--- src/rtl/hazard_unit_mc.sv ---
// Hazard unit for the 5-stage pipelined ARM core (F/D/E/M/W).
// Provides operand forwarding selects, load-use and PC-write interlocks,
// a hold controller for multi-cycle execute ops, and saturating
// stall/flush performance counters.
module hazard_unit_mc #(
    parameter int NSRC    = 3,
    parameter int REGW    = 4,
    parameter int PC_IDX  = 15,
    parameter int MUL_LAT = 3,
    parameter int CNT_W   = 16
) (
    input  logic                   clk,
    input  logic                   reset,
    input  logic [NSRC*REGW-1:0]   RA_D,
    input  logic [NSRC-1:0]        SrcValidD,
    input  logic [NSRC*REGW-1:0]   RA_E,
    input  logic [NSRC-1:0]        SrcValidE,
    input  logic [REGW-1:0]        WA_E,
    input  logic [REGW-1:0]        WA_M,
    input  logic [REGW-1:0]        WA_W,
    input  logic                   RegWriteE,
    input  logic                   RegWriteM,
    input  logic                   RegWriteW,
    input  logic                   MemtoRegE,
    input  logic                   MulStartE,
    input  logic                   PCSrcD,
    input  logic                   PCSrcE,
    input  logic                   PCSrcM,
    input  logic                   PCSrcW,
    input  logic                   BranchTakenE,
    input  logic                   PerfClr,
    output logic [2*NSRC-1:0]      ForwardE,
    output logic                   StallF,
    output logic                   StallD,
    output logic                   StallE,
    output logic                   FlushD,
    output logic                   FlushE,
    output logic                   FlushM,
    output logic                   MulBusy,
    output logic [CNT_W-1:0]       StallCnt,
    output logic [CNT_W-1:0]       FlushCnt
);

    localparam logic [REGW-1:0]  PC_REG   = REGW'(PC_IDX);
    localparam bit               MULTI    = (MUL_LAT > 1);
    localparam logic [3:0]       CNT_INIT = (MUL_LAT >= 3) ? 4'(MUL_LAT - 3) : 4'd0;
    localparam logic [CNT_W-1:0] CNT_MAX  = '1;
    localparam logic [CNT_W-1:0] CNT_ONE  = CNT_W'(1);

    typedef enum logic [1:0] {
        IDLE,
        BUSY,
        LAST
    } mulState_t;

    mulState_t  mulState;
    logic [3:0] mulCnt;
    logic       ldStall;
    logic       pcPend;
    logic       mulHold;

    // Per-source forwarding select; the M stage result wins over W.
    always_comb begin
        ForwardE = '0;
        for (int unsigned i = 0; i < NSRC; i++) begin
            if (SrcValidE[i] && (RA_E[i*REGW +: REGW] != PC_REG)) begin
                if (RegWriteM && (WA_M == RA_E[i*REGW +: REGW]))
                    ForwardE[2*i +: 2] = 2'b10;
                else if (RegWriteW && (WA_W == RA_E[i*REGW +: REGW]))
                    ForwardE[2*i +: 2] = 2'b01;
            end
        end
    end

    // Load-use interlock: a D source reads the register a load in E writes.
    always_comb begin
        ldStall = 1'b0;
        for (int unsigned i = 0; i < NSRC; i++) begin
            if (SrcValidD[i] && (RA_D[i*REGW +: REGW] != PC_REG) &&
                (RA_D[i*REGW +: REGW] == WA_E))
                ldStall = 1'b1;
        end
        ldStall = ldStall & MemtoRegE & RegWriteE;
    end

    assign pcPend = PCSrcD | PCSrcE | PCSrcM;

    // Hold request for the multi-cycle op; reset drops it without waiting for a clock.
    always_comb begin
        mulHold = 1'b0;
        case (mulState)
            IDLE:    mulHold = MulStartE & MULTI;
            BUSY:    mulHold = 1'b1;
            default: mulHold = 1'b0;
        endcase
        mulHold = mulHold & ~reset;
    end

    // Multi-cycle op sequencer: holds E for MUL_LAT-1 cycles, then one release cycle.
    always_ff @(posedge clk or posedge reset) begin
        if (reset) begin
            mulState <= IDLE;
            mulCnt   <= '0;
        end else begin
            case (mulState)
                IDLE: begin
                    if (MulStartE && MULTI) begin
                        if (MUL_LAT == 2) begin
                            mulState <= LAST;
                        end else begin
                            mulState <= BUSY;
                            mulCnt   <= CNT_INIT;
                        end
                    end
                end
                BUSY: begin
                    if (mulCnt == '0)
                        mulState <= LAST;
                    else
                        mulCnt <= mulCnt - 4'd1;
                end
                LAST:    mulState <= IDLE;
                default: mulState <= IDLE;
            endcase
        end
    end

    // Pipeline stall and flush controls; a held E stage is never flushed.
    always_comb begin
        StallF  = ldStall | pcPend | mulHold;
        StallD  = ldStall | mulHold;
        StallE  = mulHold;
        FlushM  = mulHold;
        FlushD  = (pcPend | PCSrcW | BranchTakenE) & ~mulHold;
        FlushE  = (ldStall | BranchTakenE) & ~mulHold;
        MulBusy = (mulState != IDLE) | mulHold;
    end

    // Saturating performance counters; clear takes priority over counting.
    always_ff @(posedge clk or posedge reset) begin
        if (reset) begin
            StallCnt <= '0;
            FlushCnt <= '0;
        end else if (PerfClr) begin
            StallCnt <= '0;
            FlushCnt <= '0;
        end else begin
            if (StallD && (StallCnt != CNT_MAX))
                StallCnt <= StallCnt + CNT_ONE;
            if ((FlushD || FlushE) && (FlushCnt != CNT_MAX))
                FlushCnt <= FlushCnt + CNT_ONE;
        end
    end

endmodule

--- config.mk ---
export PLATFORM = ihp-sg13g2
export DESIGN_NAME = hazard_unit_mc
export DESIGN_NICKNAME = d
export VERILOG_FILES = /design/src/rtl/hazard_unit_mc.sv
export SDC_FILE = /design/constraint.sdc
export NUM_CORES = 1
export LEC_CHECK = 0
export BUFFER_PORTS_ARGS = -buffer_cell sg13g2_buf_4
export CAP_MARGIN = 20
export CORE_MARGIN = 24
export CORE_UTILIZATION = 55
export DETAILED_ROUTE_END_ITERATION = 10
export PLACE_DENSITY_LB_ADDON = 0.1
export SETUP_SLACK_MARGIN = 0.2
export SLEW_MARGIN = 5
export SYNTH_ARGS = -nofsm -noshare
export SYNTH_HDL_FRONTEND = slang
export SYNTH_SLANG_ARGS = --single-unit
--- constraint.sdc ---
create_clock -name clk -period 3.41 [get_ports clk]
set_input_delay 0.682 -clock clk [delete_from_list [all_inputs] [get_ports clk]]
set_output_delay 0.682 -clock clk [all_outputs]
set_load 0.01 [all_outputs]
=== Word-level counts from Yosys, hierarchy flattened ===
Cells that the tools add are included.

* $add $sub $neg: 3
* Eq/ne operators: 21
* Multiplexer cells: 23
* Bitwise logic cells: 16
* Reduce and logical (&&, ||, !) cells: 26

{| class="wikitable"
|+ Operator list
! operator !! number
|-
| 16-bit two-way mux || 4
|-
| 4-bit == test || 9
|-
| 16-bit by 1-bit adder with 16-bit output, second input constant || 2
|-
| 16-bit inequality test, second input constant || 2
|-
| 4-bit inequality test, second input constant || 6
|-
| 1-bit logical AND || 17
|-
| 2-bit two-way mux || 8
|-
| 1-bit bitwise OR || 9
|-
| 4-bit two-way mux || 2
|-
| 4-bit one-hot mux with 2 select lines || 1
|-
| 2-bit nonzero test || 4
|-
| 1-bit two-way mux || 6
|-
| 2-bit inequality test, second input constant || 3
|-
| 1-bit bitwise AND || 5
|-
| 4-bit logical NOT || 1
|-
| 2-bit one-hot mux with 2 select lines || 1
|-
| 4-bit by 1-bit subtractor with 4-bit output, second input constant || 1
|-
| 3-bit AND reduction || 1
|-
| 2-bit by 1-bit == test with 1-bit output, second input constant || 1
|-
| 2-bit logical NOT || 1
|-
| 1-bit NOT || 2
|-
| 1-bit one-hot mux with 2 select lines || 1
|-
| 2-bit AND reduction || 1
|-
| 1-bit logical OR || 1
|}

* Bits in registers: 38
* Input port bits: 55
* Output and inout bits: 45
* Logic and storage cells: 93

=== Logic depth before layout (Yosys ltp) ===
Gate-level depths: netlist (run 1).

* Word-level depth: 14
* Depth in mapped cells: 8

=== Least setup slack after synthesis (run 1) ===
OpenSTA, ideal clock, no wires.

* Path type: in2out
* Start point: in WA_E[2]
* End point: out StallF
* Arrival time: 1.492 ns
* Path slack: 1.236 ns
* Stages: 6
* Buffers on the path: 0
* Path through: and3_1 -> o21ai_1 -> a22oi_1 -> a21oi_1 -> or2_1 -> nand2b_1

* Cells in the longest elaborated chain, start to end: 9

{| class="wikitable"
|+ RTL lines
! element !! line !! RTL
|-
| start: declaration || 18 || <nowiki>input logic [REGW-1:0] WA_E,</nowiki>
|-
| 4-bit == test || 80 || <nowiki>(RA_D[i*REGW +: REGW] == WA_E))</nowiki>
|-
| 1-bit logical AND || 79 || <nowiki>if (SrcValidD[i] && (RA_D[i*REGW +: REGW] != PC_REG) &&</nowiki>
|-
| 1-bit two-way mux (2 in a row) || 79 ||
|-
| 1-bit two-way mux (*) || 79 ||
|-
| 1-bit bitwise AND (*) (2 in a row) || 83 || <nowiki>ldStall = ldStall & MemtoRegE & RegWriteE;</nowiki>
|-
| 1-bit bitwise OR (*) (2 in a row) || 130 || <nowiki>StallF = ldStall | pcPend | mulHold;</nowiki>
|-
| end: declaration || 33 || <nowiki>output logic StallF,</nowiki>
|}

Mark *: on every way between the ends. The rest lies on a longest branch, timed or not.

=== Worst setup path after layout (run 1) ===
Same ends and word-level chain as after synthesis.

==> summary.md, run 1 <==
| Metric | Value |
|---|---|
| Status | complete, no violations |
| Chip Height | ~140 µm |
| WL/cell | 25.6 µm |
| Number of clock sinks | 38 |
| Antenna cells | 0 |
| Hold path cells | 2 |
| IO Pins | 100 |
| Comb power frac | between 20% and 30% |
| Port Buffers | a little under 100 |
| CP cell instances | buf_4 -> and3_1 -> o21ai_1 -> a22oi_1 -> a21oi_1 -> or2_1 -> nand2b_1 -> buf_4 |
| Bufs and invs on worst path | 2 |
| Tap cells | 0 |
| Static Leak | around 0.15 µW |
| Sw frac | between 20% and 30% |
| Initial antenna violation count | 0 |
| Most frequent cells after synthesis | dfrbpq_1 (38), inv_1 (30), nand3_1 (30) |
| Maximum VDD drop | 1.61 mV |
| Setup TNS | 0 ns |
| CP Depth | 8 |
| Clock latency on the worst-skew pair | between 0.2 and 0.25 ns |
| Rows | 23 |
| RSZ-0062 raised after global routing | false |
| Design area | 6280 µm² |
| Vias | 2573 |
| CTS-repair resized insts | 0 |
| Top cell family by delay on the critical path | compound AO/OA/AOI/OAI gates |
| Die width | 140 µm |
| DRC Markers | 0 |
| Pwr dens | roughly 170 nW/µm² |
| Root Driver | buf_4 |
| Slew @ Worst Pin | roughly 0.48 ns |
| Dpl hpwl | ~9.5 mm |
| Yosys top cell by area | dfrbpq_1 |
| Slew HR | between 80% and 90% |
| Final hold violations | 0 |
| Largest net degree at the start of global routing | 9 |
| Crit path time final | ~2.5 ns |
| Power share of the sequential group | about 61% |
| Tcrit/Tclk final | 73.1% |
| Ratio of cells with drive above 1 in the final layout | ~25% |
| Avg Cell Area, Syn | about 15 µm² |
| Postcts setup bufs | 0 |
| Max-fanout violation count | 0 |
| Yosys warns | 1 |
| Synthesized Nets | 373 |
| Layout Nets | 488 |
| GRT Total Usage | about 7.8% |
| CTS buffer count | 9 |
| GRT overflow | 0 |
| Area of the multi-input gates | roughly 2600 µm² |
| Clock-pin slew on the worst setup and hold paths | approximately 0.04 ns |
| Main area contributors after synthesis | dfrbpq_1 (40%), xnor2_1 (6.2%), nand3_1 (5.8%), a21oi_1 (5.0%), a21o_1 (4.9%) |
| Hold-fix buffers, CTS | 0 |
| Slew Limit Fails | 0 |
| Synth-to-Final Area Change | 34.4% |
| P_int | approximately 850 µW |
| Fillers | around 370 |
| Dpl cells | about 420 |
| Number of max-cap violations | 0 |
| Critical Path Start Type | input pin |
| Clock network fraction of design power | 18.1% |
| Worst reg2reg path depth | 9 |
| CTS tree | built |
| Psw | approximately 230 µW |
| Final wirelength | 11.1 mm |
| Setup Viol. Count Final | 0 |
| Vias in the first global route | 2583 |
| CORE AREA | between 8000 and 9000 µm² |
| Die ar. | roughly 20000 µm² |
| H-tree levels | 3 |
| CP Class | input pin to primary output |
| Placed Area | 6140 µm² |
| Vias per Instance | roughly 5.9 |
| Clk_skew | between 0.007 and 0.008 ns |
| CP arrival | ~1.8 ns |
| Synth cell types | 28 |
| Top-area cell type share of the netlist area | about two fifths |
| Count leader, synth | dfrbpq_1 |
| Crit path top cell by count | buf_4 |
| Hold Crit Class | flop to flop |
| Post-DRT Antenna Nets | 0 |
| Worst path required time | 2.73 ns |
| First-pass GRT wire length | 17.1 mm |
| Number of iterations in the first detailed-routing pass | 4 |
| Synth Instances | about 320 |
| First-iteration detailed-routing DRC count | ~230 |
| Register area share after synthesis | around two fifths |
| Clk buf depth | 2 |
| Crit. End Element | primary output |
| Synthesized area | between 4000 and 5000 µm² |
| Crit-path max cell delay | roughly 0.23 ns |
| Starting Density | between 50% and 60% |
| Storage cell area | roughly 1900 µm² |
| Slowest CP cell | a21oi_1 |
| Placer congestion estimate | about 0.60 |
| Fmax | about 0.40 GHz |
| Fin cells | about 430 |
| Synth Register Bits | 38 |
| Critical Path Fanout Max | 5 |
| Main synth FF type | dfrbpq_1 |
## flip-flops by register name, summed over array words and instances (netlist names)
register and flops:
FlushCnt 16, StallCnt 16, mulCnt 4, mulState 2
## worst register-to-register path, stage delays in order, from the launching register on
cell and delay [ns]:
dfrbpq_1 0.26, nor2_1 0.08, or3_1 0.20, inv_2 0.04
a21oi_1 0.04, a221oi_1 0.42, buf_1 0.25, buf_1 0.20
nand3_1 0.14, a21oi_1 0.09
## cell usage in the layout (no fill, tap or decap)
master	n
buf_4	108
and2_1	11
inv_2	1
a22oi_1	4
nand3b_1	1
buf_1	15
a21oi_2	1
mux2_1	6
and4_1	10
nand4_1	8
nand2_1	12
dfrbpq_1	38
o21ai_1	10
nand3_1	30
nor3_1	10
nor2_1	20
a221oi_1	6
or2_1	5
or3_1	2
nor4_1	5
a21oi_1	26
inv_1	32
xnor2_1	20
nand2b_1	4
a21o_1	18
nor2b_1	12
and3_1	5
xor2_1	13
## power by group through the flow
stage | logic [µW] | clock network, µW | registers [µW]
final | 230 | 197 | 660
after global routing | 252 | 219 | 664
after CTS | 231 | 202 | 660
after detailed placement | 230 | 0 | 667
after global placement | 225 | 0 | 667
after floorplan | 117 | 0 | 663
## metrics by stage
stage                     utilization (%)  hold slack, ns  total power, µW  setup slack [ns]
after floorplan                         -           0.264              780              1.24
after global placement               76.6           0.275              892              1.01
after detailed placement             76.6           0.283              898             0.935
after CTS                            78.4           0.296             1090             0.941
after global routing                 78.4           0.313             1130             0.839
final                                78.4           0.294             1090             0.916
## final timing paths
kind / start / end / slack [ns]
worst max-delay path: WA_E[2] / StallF / 0.92
worst min-delay path: mulCnt[3]$_DFFE_PP0P_ / mulCnt[3]$_DFFE_PP0P_ / 0.29
worst max register to register: mulState[0]$_DFFE_PP0P_ / StallCnt[1]$_DFFE_PP0P_ / 1.55
max in group asynchronous: reset / StallCnt[15]$_DFFE_PP0P_ / 2.06
worst min register to register: mulCnt[3]$_DFFE_PP0P_ / mulCnt[3]$_DFFE_PP0P_ / 0.29
min in group asynchronous: reset / FlushCnt[7]$_DFFE_PP0P_ / 0.82
## layer usage
layer	share of wire (%)	global-route usage, %	vias up	wire [µm]
Metal1	-	-	1372	-
Metal2	53	19.8	1152	5820
Metal3	45	12.3	49	4990
Metal4	2.4	0.165	0	269
Metal5	0	0	-	0
## cells by family after synthesis
family | count (synthesis) | synth area share, %
xor gates and xnor gates | 33 | 10.3
and+or+nand+nor | 135 | 27.3
AOI/OAI and AO/OA | 65 | 15.0
buffers and inverters | 41 | 5.32
muxes | 6 | 2.33
DFF | 38 | 39.8
## area by class of cell
cell class                 instances  share of cell area, %
inverter                          31                   2.72
multi-input combinational        239                   40.8
clock buffer                       9                   2.08
clock inverter                     2                  0.173
timing repair buffer             114                   24.6
sequential                        38                   29.6
(Power assumes the default switching activity.)
==> inputs of run 2 (changes only) <==
--- a/config.mk
+++ b/config.mk
@@ -5,10 +5,11 @@
 export SDC_FILE = /design/constraint.sdc
 export NUM_CORES = 1
 export LEC_CHECK = 0
+export ABC_AREA = 1
 export BUFFER_PORTS_ARGS = -buffer_cell sg13g2_buf_4
 export CAP_MARGIN = 20
 export CORE_MARGIN = 24
-export CORE_UTILIZATION = 55
+export CORE_UTILIZATION = 48
 export DETAILED_ROUTE_END_ITERATION = 10
 export PLACE_DENSITY_LB_ADDON = 0.1
 export SETUP_SLACK_MARGIN = 0.2
==> constraint.sdc (replaced) <==
create_clock -name clk -period 2.2 [get_ports clk]
set_input_delay 0.44 -clock clk [delete_from_list [all_inputs] [get_ports clk]]
set_output_delay 0.44 -clock clk [all_outputs]
set_load 0.01 [all_outputs]
==> run 2 against run 1 <==
  * Power rose by 42%
  * Register-to-register slack got worse by 1.2 ns
  * Cell count increased by 21%
  * Wire length increased by 11%
  * Setup slack got worse by 0.56 ns
  * Utilization fell by 11 points
  * Synthesized cell count grew 22%
  * Flip-flop and latch count is the same
  * Critical endpoint is now FlushCnt[7]$_DFFE_PP0P_
==> summary.md, run 2 <==
| Metric | Value |
|---|---|
| Hold-fix buffers, CTS | 0 |
| First-iteration detailed-routing DRC count | about 190 |
| Setup ws final | between 0.3 and 0.4 ns |
| Count leader, synth | nand2_1 |
| H-tree levels | 3 |
| Register area share after synthesis | 37.5% |
| Crit path to | FlushCnt[7]$_DFFE_PP0P_ |
| Tcrit/Tclk final | between 80% and 90% |
| Synthesized area | 4970 µm² |
| Layout Nets | 579 |
| Yosys warns | 1 |
| Crit-path max cell delay | between 0.2 and 0.25 ns |
| First-pass GRT wire length | roughly 19 mm |
| Synth Register Bits | 38 |
| Setup TNS | 0 ns |
| Most common cell after layout, fill and taps aside | buf_4 |
| DRC Markers | 0 |
| Hold path cells | 2 |
| Max-fanout violation count | 0 |
| Tap cells | 0 |
| Static Leak | between 0.2 and 0.25 µW |
| Reg2Reg Setup Slack | 0.35 ns |
| Clock latency on the worst-skew pair | between 0.2 and 0.25 ns |
| Maximum VDD drop | about 3.4 mV |
| Power share of the sequential group | a little over three fifths |
| FF-to-FF End | FlushCnt[7]$_DFFE_PP0P_ |
| Vias | 2922 |
| Number of max-cap violations | 0 |
| CP startpoint | FlushCnt[1]$_DFFE_PP0P_ |
| Number of clock sinks | 38 |
| Synthesized Nets | around 440 |
| GRT Total Usage | between 7 and 8% |
| Psw | a little over 300 µW |
| Main area contributors after synthesis | dfrbpq_1 (37%), nand2_1 (10%), nand3_1 (7.3%), xnor2_1 (6.4%), inv_1 (5.6%) |
| RSZ-0062 raised after global routing | false |
| Sw frac | between 10% and 20% |
| Final hold violations | 0 |
| Slew @ Worst Pin | ~0.25 ns |
| Rows | 26 |
| Bufs and invs on worst path | 2 |
| Ratio of cells with drive above 1 in the final layout | 23.3% |
| Initial antenna violation count | 0 |
| Largest regs | FlushCnt: 16 flops, StallCnt: 16 flops, mulCnt: 4 flops |
| Clock-pin slew on the worst setup and hold paths | around 0.040 ns |
| IO Pins | 100 |
| Slew HR | about nine tenths |
| P_int | roughly 1200 µW |
| CP arrival | ~2.0 ns |
| Largest net degree at the start of global routing | 9 |
| Port Buffers | 99 |
| Critical Path Fanout Max | 8 |
| Hold Crit Class | flop to flop |
| Top cell family by delay on the critical path | simple AND/OR/NAND/NOR gates |
| Slew Limit Fails | 0 |
| CORE AREA | 9950 µm² |
| Most frequent cells in the layout | buf_4 (108), nand2_1 (70), inv_1 (53) |
| Crit path time final | 1.85 ns |
| CP Depth | 12 |
| Setup Viol. Count Final | 0 |
| Top-area cell type share of the netlist area | a little under two fifths |
| CTS buffer count | 9 |
| Crit. End Element | flop |
| Post-DRT Antenna Nets | 0 |
| Worst R2R Start | FlushCnt[1]$_DFFE_PP0P_ |
| Critical Path Start Type | flop |
| Slowest CP cell | dfrbpq_1 |
| Worst reg2reg path depth | 12 |
| Fillers | about 530 |
| Placer congestion estimate | between 0.5 and 0.6 |
| Most frequent cells after synthesis | nand2_1 (71), inv_1 (51), nand3_1 (40) |
| Number of iterations in the first detailed-routing pass | 4 |
| WL/cell | about 23 µm |
| Die ar. | approximately 22000 µm² |
| Fmax | approximately 0.54 GHz |
| Worst path required time | between 2 and 2.5 ns |
| Pwr dens | 231 nW/µm² |
| CP Class | flop to flop |
| Avg Cell Area, Syn | between 10 and 15 µm² |
| Dpl hpwl | between 10 and 15 mm |
| Vias in the first global route | just under 3000 |
| Synth-to-Final Area Change | 34.7% |
| Comb power frac | 17.1% |
| Dpl cells | 500 |
| CP cell instances | nand2_2 -> nor3_2 -> nand4_1 -> nor3_2 -> nand4_1 -> nor3_2 -> nand3_1 -> buf_1 -> nand2_2 -> buf_1 -> nand2_1 -> nor2b_1 |
| Die width | approximately 150 µm |
| GRT overflow | 0 |
| Dpl ws | 0.184 ns |
| Crit path top cell by count | nor3_2 |
| Pwr Total | about 1500 µW |
| Chip Height | around 150 µm |
| Synth cell types | 24 |
| CTS tree | built |
| Root Driver | buf_4 |
| Status | complete, no violations |
| Vias per Instance | roughly 5.6 |
| Clk_skew | 0.00506 ns |
| Final wirelength | ~12 mm |
| Antenna cells | 0 |
| Clk buf depth | 2 |
| Yosys top cell by area | dfrbpq_1 |
| Worst hold slack | roughly 0.28 ns |
| Clock network fraction of design power | 20.1% |
| Main synth FF type | dfrbpq_1 |
| Starting Density | between 40% and 50% |
| Fin cells | 524 |
| Synth Instances | slightly below 400 |
[run 2: power groups by stage]
stage / registers [µW] / logic [µW] / clock network (µW)
floorplan: 984 / 123 / 0
global placement: 982 / 257 / 0
detailed placement: 983 / 261 / 0
CTS: 971 / 262 / 323
global route: 972 / 292 / 354
finish: 971 / 265 / 311
[run 2: worst min path at each step]
stage	end	slack, ns	start
3_3_place_gp	mulCnt[3]$_DFFE_PP0P_	0.26	mulCnt[3]$_DFFE_PP0P_
6_report	mulCnt[3]$_DFFE_PP0P_	0.28	mulCnt[3]$_DFFE_PP0P_
5_1_grt	mulCnt[3]$_DFFE_PP0P_	0.31	mulCnt[3]$_DFFE_PP0P_
3_5_place_dp	mulCnt[3]$_DFFE_PP0P_	0.28	mulCnt[3]$_DFFE_PP0P_
4_1_cts	mulCnt[3]$_DFFE_PP0P_	0.29	mulCnt[3]$_DFFE_PP0P_
2_1_floorplan	mulCnt[3]$_DFFE_PP0P_	0.25	mulCnt[3]$_DFFE_PP0P_
[run 2: metal layers]
metal	GRT usage [%]	wire [µm]
Metal2	21.3	7140
Metal3	10.3	4880
Metal4	0.166	273
Metal5	0	0
[run 2: logic make-up (layout without fill, tap and decap cells)]
family	after synthesis	count (layout)	synth area share, %
AO/OA/AOI/OAI	38	38	7.08
XOR/XNOR	32	32	9.35
buffers and inverters	64	199	8.40
flip-flops	38	38	37.5
AND/OR/NAND/NOR	217	217	37.7
[run 2: area by class of cell]
cell class | count | area [µm²] | area share (%)
Multi-Input combinational cell | 287 | 2700 | 40.3
Sequential cell | 38 | 1860 | 27.8
Timing Repair Buffer | 137 | 1710 | 25.6
Inverter | 51 | 278 | 4.15
Clock buffer | 9 | 131 | 1.95
Clock inverter | 2 | 10.9 | 0.163
[run 2: through the flow]
step	area, µm²	utilization, %
3_5_place_dp	6450	64.8
4_1_cts	6600	66.3
3_3_place_gp	6450	64.8
2_1_floorplan	4970	-
5_1_grt	6690	67.2
6_report	6690	67.2
[run 2: repair_timing]
item,4_1_cts,5_1_grt
pin swaps,1,6
setup buffers,1,12
endpoints found under the setup margin,10,22
resized for setup,0,3
[run 2: worst min-delay path: stages (launching register included)]
cell      delay [ns]
dfrbpq_1        0.18
nand2_1         0.04
a21oi_1         0.03
==> inputs of run 3 (changes only) <==
==> constraint.sdc (replaced) <==
create_clock -name clk -period 1.65 [get_ports clk]
set_input_delay 0.33 -clock clk [delete_from_list [all_inputs] [get_ports clk]]
set_output_delay 0.33 -clock clk [all_outputs]
set_load 0.01 [all_outputs]
==> run 3 against run 2 <==
  * Utilization up 11 points
  * Cell count grew 11%
  * Global-route usage grew 1.1 points
  * Largest cell class unchanged
==> summary.md, run 3 (synthesis gave the netlist of run 2 again) <==
| Metric | Value |
|---|---|
| Root Driver | buf_4 |
| Final hold violations | 0 |
| Synth-to-Final Area Change | 55.9% |
| Layout Nets | 634 |
| Top cell family by delay on the critical path | simple AND/OR/NAND/NOR gates |
| Slew @ Worst Pin | between 0.3 and 0.4 ns |
| DRC Markers | 0 |
| Clk_skew | between 0.007 and 0.008 ns |
| Ratio of cells with drive above 1 in the final layout | between 30% and 40% |
| Max-fanout violation count | 0 |
| Pwr dens | 287 nW/µm² |
| Status | complete, no violations |
| Final wirelength | about 15 mm |
| CORE AREA | approximately 10000 µm² |
| Antenna cells | 0 |
| CP Class | flop to flop |
| Reg2Reg Setup Slack | around 0.0051 ns |
| Tcrit/Tclk final | between 90 and 100% |
| Vias in the first global route | 3216 |
| Bufs and invs on worst path | 2 |
| CTS buffer count | 9 |
| Comb power frac | a little over a fifth |
| Hold Crit Class | flop to flop |
| Critical Path Fanout Max | 7 |
| Tap cells | 0 |
| Die ar. | 22400 µm² |
| Most frequent cells in the layout | buf_4 (94), buf_1 (72), nand2_1 (46) |
| Starting Density | between 40% and 50% |
| CP cell instances | nand2_2 -> nor3_2 -> nand4_1 -> nor3_2 -> nand4_1 -> nor3_2 -> nand3_1 -> buf_1 -> nand2_2 -> buf_2 -> nand3_1 -> nand2_1 |
| Crit path time final | between 1.5 and 2 ns |
| Post-DRT Antenna Nets | 0 |
| Number of iterations in the first detailed-routing pass | 5 |
| Dpl cells | 520 |
| Number of clock sinks | 38 |
| Initial antenna violation count | 0 |
| Fmax | ~0.61 GHz |
| WL Metal4 | between 600 and 700 µm |
| DR top layer | Metal5 |
| Clk buf depth | 2 |
| Slew Limit Fails | 0 |
| Largest regs | FlushCnt: 16 flops, StallCnt: 16 flops, mulCnt: 4 flops |
| Dpl hpwl | around 11 mm |
| Sw frac | between 20% and 30% |
| First-pass GRT wire length | 22.1 mm |
| Vias per Instance | slightly below 6 |
| CP arrival | between 1.5 and 2 ns |
| Metal2 WL | about 8.3 mm |
| Metal3 WL | ~5.6 mm |
| RSZ-0062 raised after global routing | true |
| Most common cell after layout, fill and taps aside | buf_4 |
| Setup Viol. Count Final | 0 |
| Pwr Total | 2220 µW |
| Chip Height | 150 µm |
| Number of max-cap violations | 0 |
| GRT overflow | 0 |
| First-iteration detailed-routing DRC count | 282 |
| Crit. End Element | flop |
| Crit path top cell by count | nor3_2 |
| Clock-pin slew on the worst setup and hold paths | roughly 0.040 ns |
| GRT Total Usage | under 10% |
| Psw | between 400 and 500 µW |
| Finished Core Util | between 70 and 80% |
| H-tree levels | 3 |
| Critical Path Start Type | flop |
| WL/cell | 24.9 µm |
| Clock network fraction of design power | 20.1% |
| Crit-path max cell delay | about 0.19 ns |
| Static Leak | a little over 0.2 µW |
| Rows | 26 |
| Vias | 3373 |
| Die width | 150 µm |
| Placer congestion estimate | about 0.5 |
| Hold-fix buffers, CTS | 0 |
| IO Pins | 100 |
| Clock latency on the worst-skew pair | roughly 0.22 ns |
| Maximum VDD drop | roughly 3.0 mV |
| Largest net degree at the start of global routing | 9 |
| Port Buffers | 99 |
| CTS tree | built |
| P_int | 1760 µW |
| Power share of the sequential group | 58.2% |
| Slew HR | just under 90% |
| Slowest CP cell | dfrbpq_2 |
| Worst path required time | roughly 1.8 ns |
| Fin cells | 583 |
| Fillers | around 440 |
run 3: cell count changes in the layout (fill, tap and decap cells not counted), moves of 6 or more:
cell / before / now
buf_4: 108 / 94
nor3_2: 6 / 13
a21oi_1: 20 / 14
buf_1: 37 / 72
nand2_1: 70 / 46
dfrbpq_1: 38 / 31
a21oi_2: 1 / 7
dfrbpq_2: 0 / 7
nand2_2: 6 / 30
inv_2: 0 / 6
nor3_1: 21 / 14
buf_2: 1 / 13
buf_8: 0 / 25
inv_1: 53 / 44
run 3: tightest hold or removal path: cells and delay by family, from the launching register on:
| kind | cells | cell delay, ns |
|---|---|---|
| compound gates | 1 | 0.03 |
| flops | 1 | 0.18 |
| simple gates | 1 | 0.04 |
run 3: final timing paths:
check	from	to	cells past startpoint
worst min-delay path	mulCnt[3]$_DFFE_PP0P_	mulCnt[3]$_DFFE_PP0P_	2
min in group asynchronous	reset	FlushCnt[4]$_DFFE_PP0P_	2
worst max register to register	FlushCnt[0]$_DFFE_PP0P_	FlushCnt[2]$_DFFE_PP0P_	12
worst min register to register	mulCnt[3]$_DFFE_PP0P_	mulCnt[3]$_DFFE_PP0P_	2
worst max-delay path	FlushCnt[0]$_DFFE_PP0P_	FlushCnt[2]$_DFFE_PP0P_	12
max in group asynchronous	reset	FlushCnt[15]$_DFFE_PP0P_	3
run 3: routing by layer:
layer | global-route usage (%) | vias up
Metal1 | - | 1691
Metal2 | 24.4 | 1544
Metal3 | 11.8 | 135
Metal4 | 0.0623 | 3
Metal5 | 0 | -
run 3: area by class of cell:
cell class | count | area [µm²] | share of cell area (%)
clock inverter | 2 | 10.9 | 0.141
clock buffer | 13 | 160 | 2.06
sequential | 38 | 1870 | 24.2
inverter | 51 | 305 | 3.94
multi-input combinational | 287 | 2920 | 37.6
timing repair buffer | 192 | 2480 | 32.0
run 3: repair_timing:
| action | 4_1_cts | 5_1_grt |
|---|---|---|
| pin swaps | 26 | 29 |
| setup buffers | 40 | 8 |
| endpoints found under the setup margin | 33 | 38 |
| resized for setup | 53 | 50 |
run 3: through the flow:
stage / TNS, ns / area (µm²) / setup WS [ns] / hold slack (ns)
2_1_floorplan: -0.0690 / 5000 / -0.00874 / 0.252
3_3_place_gp: 0 / 6660 / 0.0600 / 0.264
3_5_place_dp: 0 / 6660 / 0.0349 / 0.275
4_1_cts: 0 / 7420 / 0.0807 / 0.288
5_1_grt: -1.87 / 7750 / -0.153 / 0.306
6_report: 0 / 7750 / 0.00505 / 0.289
run 3: power groups by stage:
stage	clock network, µW	registers, µW	logic, µW
6_report	448	1290	480
5_1_grt	493	1290	518
2_1_floorplan	0	1320	169
3_5_place_dp	0	1310	380
4_1_cts	458	1290	435
3_3_place_gp	0	1310	374
